--- config.mk ---
export PLATFORM = ihp-sg13g2
export DESIGN_NAME = pc_gen
export DESIGN_NICKNAME = d
export VERILOG_FILES = /design/src/rtl/pc_gen.sv
export SDC_FILE = /design/constraint.sdc
export NUM_CORES = 1
export LEC_CHECK = 0
export ABC_AREA = 1
export BUFFER_PORTS_ARGS = -buffer_cell sg13g2_buf_4
export CORE_MARGIN = 17
export CORE_UTILIZATION = 45
export DETAILED_ROUTE_END_ITERATION = 10
export PLACE_DENSITY = 0.66
export SYNTH_ARGS = -nofsm -noshare
export SYNTH_HDL_FRONTEND = slang
export SYNTH_SLANG_ARGS = --single-unit
--- constraint.sdc ---
create_clock -name clk -period 2.3 [get_ports clk]
set_input_delay 0.46 -clock clk [delete_from_list [all_inputs] [get_ports clk]]
set_output_delay 0.46 -clock clk [all_outputs]
set_load 0.03 [all_outputs]
--- src/rtl/pc_gen.sv ---
// Fetch PC generator: trap/redirect/halt/stall priority with a circular return-address stack.
// State advances on the falling clock edge; all outputs come straight from registers.
module pc_gen #(
    parameter int              XLEN      = 32,
    parameter logic [XLEN-1:0] RESET_VEC = '0,
    parameter int              INC       = 4,
    parameter int              RAS_DEPTH = 4
) (
    input  logic            clk,
    input  logic            rst,
    input  logic            stall,
    input  logic            redirect_valid,
    input  logic [XLEN-1:0] redirect_pc,
    input  logic            trap_valid,
    input  logic [XLEN-1:0] trap_vec,
    input  logic            halt_req,
    input  logic            resume,
    input  logic            push_valid,
    input  logic            pop_valid,
    output logic [XLEN-1:0] pc_out,
    output logic            pc_valid,
    output logic [XLEN-1:0] ras_top,
    output logic            ras_empty,
    output logic            ras_full
);

    localparam int PW = $clog2(RAS_DEPTH);
    localparam int CW = $clog2(RAS_DEPTH + 1);

    typedef enum logic {RUN, HALTED} state_t;

    state_t          state, state_nxt;
    logic [XLEN-1:0] pc, pc_nxt, pc_inc;
    logic [XLEN-1:0] ras_mem [RAS_DEPTH];
    logic [PW-1:0]   wr_ptr, ptr_nxt, top_idx, below_idx, wr_idx;
    logic [CW-1:0]   count, count_nxt;
    logic [XLEN-1:0] top_q, top_nxt;
    logic            empty_q, full_q;
    logic            advance, do_push, do_pop, wr_en;

    // wr_ptr names the next free slot, so the top entry sits one below it.
    assign pc_inc    = pc + XLEN'(INC);
    assign top_idx   = wr_ptr - PW'(1);
    assign below_idx = wr_ptr - PW'(2);
    assign advance   = (state == RUN) && !stall && !trap_valid;
    assign do_push   = advance && push_valid;
    // A redirect overrides the prediction, so the stack is left untouched by a pop then.
    assign do_pop    = advance && !redirect_valid && pop_valid && (count != '0);

    always_comb begin
        state_nxt = state;
        if (trap_valid)
            state_nxt = RUN;
        else if (state == RUN && halt_req)
            state_nxt = HALTED;
        else if (state == HALTED && resume)
            state_nxt = RUN;
    end

    always_comb begin
        pc_nxt = pc_inc;
        if (trap_valid)
            pc_nxt = {trap_vec[XLEN-1:2], 2'b00};
        else if (redirect_valid)
            pc_nxt = {redirect_pc[XLEN-1:2], 2'b00};
        else if (state == HALTED || stall)
            pc_nxt = pc;
        else if (do_pop)
            pc_nxt = ras_mem[top_idx];
    end

    always_comb begin
        ptr_nxt   = wr_ptr;
        count_nxt = count;
        top_nxt   = top_q;
        wr_en     = 1'b0;
        wr_idx    = wr_ptr;
        if (trap_valid) begin
            ptr_nxt   = '0;
            count_nxt = '0;
            top_nxt   = '0;
        end else if (do_push && do_pop) begin
            wr_en   = 1'b1;
            wr_idx  = top_idx;
            top_nxt = pc_inc;
        end else if (do_push) begin
            // When full, the slot at wr_ptr holds the oldest entry and is overwritten.
            wr_en     = 1'b1;
            ptr_nxt   = wr_ptr + PW'(1);
            count_nxt = (count == CW'(RAS_DEPTH)) ? count : count + CW'(1);
            top_nxt   = pc_inc;
        end else if (do_pop) begin
            ptr_nxt   = top_idx;
            count_nxt = count - CW'(1);
            top_nxt   = (count == CW'(1)) ? '0 : ras_mem[below_idx];
        end
    end

    always_ff @(negedge clk) begin
        if (rst) begin
            state   <= RUN;
            pc      <= RESET_VEC;
            wr_ptr  <= '0;
            count   <= '0;
            top_q   <= '0;
            empty_q <= 1'b1;
            full_q  <= 1'b0;
        end else begin
            state   <= state_nxt;
            pc      <= pc_nxt;
            wr_ptr  <= ptr_nxt;
            count   <= count_nxt;
            top_q   <= top_nxt;
            empty_q <= (count_nxt == '0);
            full_q  <= (count_nxt == CW'(RAS_DEPTH));
        end
    end

    always_ff @(negedge clk) begin
        if (!rst && wr_en)
            ras_mem[wr_idx] <= pc_inc;
    end

    assign pc_out    = pc;
    assign pc_valid  = (state == RUN);
    assign ras_top   = top_q;
    assign ras_empty = empty_q;
    assign ras_full  = full_q;

endmodule

==> results of run 1 <==
==> cell type report <==
type                            instances  area share [%]
Sequential cell                       200            33.1
Multi-Input combinational cell        883            28.5
Timing Repair Buffer                  427            23.1
Clock buffer                           49            5.01
Tie cell                              200            4.84
Clock inverter                        208            3.77
Inverter                               90            1.74
==> worst paths after layout <==
check / slack [ps] / cells after the start / from / end
hold / removal: 300 / 1 / state$_SDFFE_NP0P_ / state$_SDFFE_NP0P_
setup / recovery: -550 / 14 / redirect_valid / ras_mem[2][9]$_DFFE_NP_
hold reg to reg: 300 / 1 / state$_SDFFE_NP0P_ / state$_SDFFE_NP0P_
setup reg to reg: -50 / 16 / pc_out[3]$_SDFFE_NP0P_ / pc_out[28]$_SDFFE_NP0P_
==> synthesized netlist by cell type <==
| cell type | instances |
|---|---|
| buf_8 | 1 |
| nand3_1 | 36 |
| nand4_1 | 6 |
| nor3_2 | 3 |
| dfrbpq_1 | 200 |
| a21o_1 | 10 |
| tiehi | 1 |
| inv_2 | 1 |
| buf_4 | 2 |
| nand2b_1 | 15 |
| nor4_1 | 5 |
| a22oi_1 | 128 |
| buf_1 | 96 |
| a21oi_2 | 1 |
| nand2_1 | 242 |
| and3_1 | 1 |
| a221oi_1 | 24 |
| xor2_1 | 3 |
| nor2_2 | 1 |
| and2_1 | 6 |
| xnor2_1 | 8 |
| nand2_2 | 12 |
| a21oi_1 | 134 |
| nor2_1 | 64 |
| nor2b_1 | 3 |
| o21ai_1 | 171 |
| inv_1 | 90 |
| nor3_1 | 10 |
==> metrics by stage <==
step | setup WS, ps | hold slack (ps)
final | -546 | 297
after detailed placement | -865 | 293
after global placement | -837 | 290
after floorplan | -545 | 275
after global routing | -567 | 310
after CTS | -303 | 300
==> cell families (layout without fill, tap and decap cells) <==
| kind of cell | Yosys count | count (layout) | share of synthesized area [%] |
|---|---|---|---|
| AOI/OAI and AO/OA | 468 | 468 | 24.4 |
| xor gates and xnor gates | 11 | 11 | 0.839 |
| buffers and inverters | 190 | 774 | 6.55 |
| DFF | 200 | 200 | 51.5 |
| other | 1 | 200 | 0.0381 |
| and+or+nand+nor | 404 | 404 | 16.7 |
==> routing by layer <==
layer	up-vias	routed length, µm
Metal1	5966	-
Metal2	5362	26700
Metal3	501	26600
Metal4	20	2860
Metal5	-	123
==> state kept, by name (all words and copies together), names as in the netlist <==
name,count
ras_mem,128
pc_out,32
ras_top,32
count,3
wr_ptr,2
ras_empty,1
ras_full,1
state,1
==> power breakdown <==
| group | total (mW) | internal [mW] | switching [mW] |
|---|---|---|---|
| Combinational | 0.812 | 0.362 | 0.449 |
| Clock | 4.02 | 2.35 | 1.66 |
| Sequential | 5.07 | 4.96 | 0.114 |
| Total | 9.90 | 7.67 | 2.23 |
==> critical path, delay by kind of cell <==
family	cells	cell delay, ps
AOI/OAI and AO/OA	2	260
xor gates and xnor gates	1	120
buffers and inverters	6	530
and+or+nand+nor	5	560
==> what timing repair did <==
action / 4_1_cts / 5_1_grt
gates resized for setup: 303 / 121
pin swaps: 67 / 72
endpoints found under the setup margin: 263 / 266
setup buffers: 85 / 40
==> results.cfg, run 1 <==
[status]
status = finished with violations
violations = max-fanout violations, negative setup slack

[final_layout]
layout_commonest_cell = inv_1
final_layout_size_suffix_gt1_share_pct = 25.6
fin_nets = 2124
final_util_pct = 73.1
final_cell_mix = 290 x inv_1, 200 x tiehi, 192 x nand2_1
multiInputGateArea_um2 = 8540
diodes = 0
nFillCells = 1857
fin_area_um2 = 30000
register_area_um2 = 9920
syn_to_final_growth_pct = 57.6
instances_no_fill = 2057

[setup_path]
path_common_cell = nor2_2
start_kind = input pin
crit_type = in -> reg
crit_fanout = 8
crit_chain = buf_16 > nor2_2 > nand3_1 > a21oi_2 > inv_2 > nor2_2 > xnor2_1 > inv_1 > nor3_2 > buf_1 > nand2_2 > buf_2 > buf_8 > o21ai_1
max_stage_delay_ps = 160
cp_slowest_cell = nand3_1
end_kind = flip-flop
cp.required_ps = 1390
critPathArrivalTime_ps = 1940

[floorplanning]
start_util_pct = 46.4
num_tap_cells = 0
core_area_um2 = 41100
die_x_um = 240
io_pins = 140
rows = 53
chipHeight_um = 240
dieArea_um2 = 57500

[grt]
grt_antenna_before_repair = 0
metal2_usage_pct = 28.6
grt_max_degree = 17
metal3_usage_pct = 21.7
grt_use_metal4_pct = 0.243
top_usage_layer = Metal2
gr-usage-all-layers_pct = 12.5
gr-total-overflow = 0
grt_pass1_vias = 11676
grt_pass1_wl_um = 82600

[timing]
drv_slew = 0
max_slew_margin_pct = 78.8
worst_pin_slew_ps = 530
hold_viol = 0
grt_setup_unrepaired = true
fin_tns_setup_ps = -75800
fin_worst_skew_ps = 15.4
layout_setup_ws_ps = -546
drv_fanout = 1
setup_viol = 206

[synth]
synth_cells = 1274
ys_seq_elements = 200
yosysSeqAreaShare_pct = 51.5
synth_area_um2 = 19000
synth.distinct_cells = 28
yosysTopAreaCell = dfrbpq_1
yosysWarnings = 1
synth_top_cell_area_share_pct = 51.5
syn_area_per_cell_um2 = 14.9
synth.area.top_cells = dfrbpq_1 51%, nand2_1 9.2%, o21ai_1 8.1%, a22oi_1 7.3%, a21oi_1 6.4%

[route]
ant_nets = 0
wl_per_cell_um = 27.4
viasPerCell = 5.76
firstDrtPassIters = 5
wirelength_um = 56400
first_iter_violations = 959
drc_errors = 0
vias = 11849

[cts]
cts.sink_count = 200
clock_latency_ps = 400
clk_pin_slew_worst_paths_ps = 30
cts_tree = built
cts_made_buffers = 49
hold_buffers = 0
cts_max_path_buffers = 3
root_buffer = buf_8
htree_levels = 5

[placed_design]
dp_cells = 1708
io_buffers = 135
dpl.hpwl_um = 39700
finalWeightedCongestion = 0.567
placed_cell_area_um2 = 23800

[hold_path]
hold_path.class = reg -> reg

[pwr]
power_mw = 9.90
powerDensity_nw_per_um2 = 330
p_leak_nw = 953
vdd_drop_max_uv = 6710

[job]
max_cap_violations = 0
Power figures use the tool's default switching activity.
==> inputs of run 2 (changes only) <==
--- a/config.mk
+++ b/config.mk
@@ -5,12 +5,11 @@
 export SDC_FILE = /design/constraint.sdc
 export NUM_CORES = 1
 export LEC_CHECK = 0
-export ABC_AREA = 1
 export BUFFER_PORTS_ARGS = -buffer_cell sg13g2_buf_4
 export CORE_MARGIN = 17
 export CORE_UTILIZATION = 45
 export DETAILED_ROUTE_END_ITERATION = 10
-export PLACE_DENSITY = 0.66
+export PLACE_DENSITY = 0.65
 export SYNTH_ARGS = -nofsm -noshare
 export SYNTH_HDL_FRONTEND = slang
 export SYNTH_SLANG_ARGS = --single-unit
==> constraint.sdc (replaced) <==
create_clock -name clk -period 2.3 [get_ports clk]
set_input_delay 0.46 -clock clk [delete_from_list [all_inputs] [get_ports clk]]
set_output_delay 0.46 -clock clk [all_outputs]
set_load 0.02 [all_outputs]
==> results.cfg, run 2 <==
[status]
status = finished with violations
violations = max-fanout violations, negative setup slack

[floorplanning]
start_util_pct = 46.1
core_area_um2 = 44000
chipHeight_um = 246
die_x_um = 246
io_pins = 140
dieArea_um2 = 60700
rows = 55
num_tap_cells = 0

[synth]
synth_cells = 1111
synth.area.top_cells = dfrbpq_1 48%, mux4_1 12%, a21oi_1 7.5%, nor2_1 5.6%, o21ai_1 3.4%
ys_seq_elements = 200
yosysSeqAreaShare_pct = 48.3
synth_area_um2 = 20300
synth.distinct_cells = 34
muxShareOfSynthArea_pct = 12.8
synth_ff_type = dfrbpq_1
synth_comb_area_leader = compound AO/OA/AOI/OAI gates
synth.most_common_cell = dfrbpq_1
yosysWarnings = 1
syn_area_per_cell_um2 = 18.3
yosysTopAreaCell = dfrbpq_1
synth_common_cells = 200 x dfrbpq_1, 168 x a21oi_1, 156 x nor2_1
synth_simple_gate_area_share_pct = 14.9
synth_top_cell_area_share_pct = 48.3
synth_compound_area_share_pct = 15.6
synth-xor-area-share_pct = 2.58

[setup_path]
rr_endpoint = ras_top[28]$_SDFFE_NP0P_
critPathArrivalTime_ps = 1690
crit_fanout = 8
crit_type = in -> reg
cp.required_ps = 1410
start_kind = input pin
rrSetupSlack_ps = 250
reg2reg_from = pc_out[8]$_SDFFE_NP0P_
end_kind = flip-flop
reg2regPathDepth = 9

[route]
wirelength_metal2_um = 27300
first_iter_violations = 668
wl_per_cell_um = 28.2
drc_errors = 0
wirelength_um = 52900
vias = 10592
ant_nets = 0
firstDrtPassIters = 5
dr_wl_metal3_um = 23600
viasPerCell = 5.65
wl_metal4_um = 2000

[pwr]
vdd_drop_max_uv = 4140
p_leak_nw = 1090
power_mw = 9.98
powerDensity_nw_per_um2 = 317

[timing]
drv_slew = 0
max_slew_margin_pct = 80.6
drv_fanout = 1
layout_setup_ws_ps = -280
grt_setup_unrepaired = true
fin_hold_ws_ps = 312
fin_worst_skew_ps = 23.1
hold_viol = 0
setup_viol = 190
worst_pin_slew_ps = 485

[cts]
htree_levels = 5
cts_max_path_buffers = 3
cts_made_buffers = 49
root_buffer = buf_8
hold_buffers = 0
cts_tree = built
clk_pin_slew_worst_paths_ps = 30
clock_latency_ps = 410
cts.sink_count = 200

[grt]
gr-total-overflow = 0
gr-usage-all-layers_pct = 11.2
grt_max_degree = 17
grt_antenna_before_repair = 0
grt_pass1_vias = 10753
grt_pass1_wl_um = 78700

[final_layout]
layout_commonest_cell = inv_1
nFillCells = 1934
multiInputGateArea_um2 = 10300
largest_reg_flops = 128
register_area_um2 = 9920
final_cell_mix = 232 x inv_1, 200 x tiehi, 162 x buf_1
diodes = 0
final_layout_size_suffix_gt1_share_pct = 31.9
syn_to_final_growth_pct = 55.2
instances_no_fill = 1876
top_register = ras_mem
fin_nets = 1943

[hold_path]
min-delay-start = ras_mem[1][4]$_DFFE_NP_
hold_path.class = reg -> reg
holdPathStages = 2
worstHoldEndpoint = ras_mem[1][4]$_DFFE_NP_

[placed_design]
dp_cells = 1541
io_buffers = 135
finalWeightedCongestion = 0.503
dpl.hpwl_um = 37900

[job]
max_cap_violations = 0
## run 2: cell types whose count changed after synthesis, moves of 34 or more
cell	previous run	this run
nand2_1	242	27
a22oi_1	128	29
o21ai_1	171	75
nor2_1	64	156
inv_1	90	26
mux4_1	0	64
buf_1	96	52
buf_2	0	41
a21oi_1	134	168
## run 2: through the flow
stage               TNS, ps  setup slack (ps)  instance area [µm²]  utilization, %
floorplan            -77150              -497                22900               -
global placement    -112150              -636                25300            57.6
detailed placement  -114350              -666                25300            57.6
finish               -33780              -280                31500            71.5
global route         -43050              -299                31500            71.5
CTS                  -27690              -214                30300            69.0
## run 2: final cells by class
cell class / count / area share (%)
tie: 200 / 4.61
inverter: 25 / 0.438
timing repair buffer: 418 / 22.5
clock buffer: 49 / 4.78
sequential: 200 / 31.5
clock inverter: 208 / 3.60
multi-input combinational: 776 / 32.6
## run 2: worst max-delay path by stage
stage	slack, ps	start	depth (start not counted)	end
6_report	-280	stall	10	ras_mem[3][21]$_DFFE_NP_
5_1_grt	-300	stall	11	ras_mem[1][27]$_DFFE_NP_
4_1_cts	-210	trap_valid	10	ras_mem[3][5]$_DFFE_NP_
3_5_place_dp	-670	stall	9	ras_mem[2][17]$_DFFE_NP_
3_3_place_gp	-640	stall	9	pc_out[26]$_SDFFE_NP0P_
2_1_floorplan	-500	trap_valid	10	ras_mem[2][31]$_DFFE_NP_
## run 2: what timing repair did
action,CTS,global route
setup endpoints to repair,261,265
pin swaps,24,43
gates resized for setup,261,122
setup buffers,58,26
## run 2: power by group
part           internal, mW  switching, mW
Sequential             5.00          0.132
Combinational         0.396          0.422
Clock                  2.35           1.67
Total                  7.75           2.22
## run 2: cell families after synthesis
kind of cell / after synthesis
AND/OR/NAND/NOR: 350
AO/OA/AOI/OAI: 317
flip-flops: 200
buffers and inverters: 134
multiplexers: 73
XOR/XNOR: 36
other: 1
## run 2: metal layers
layer | share of wire, % | vias up | GRT usage [%]
Metal1 | - | 5567 | -
Metal2 | 52 | 4715 | 27.2
Metal3 | 45 | 308 | 18.3
Metal4 | 3.8 | 2 | 0.265
Metal5 | 0.015 | - | 0
## run 2: worst max-delay path, stage by stage
cell     delay, ps
buf_16          60
nor4_2         190
buf_2          130
nand3_1        150
or3_1          180
a21oi_2        160
buf_8          160
buf_16          90
nor2_2          30
a21oi_1         80
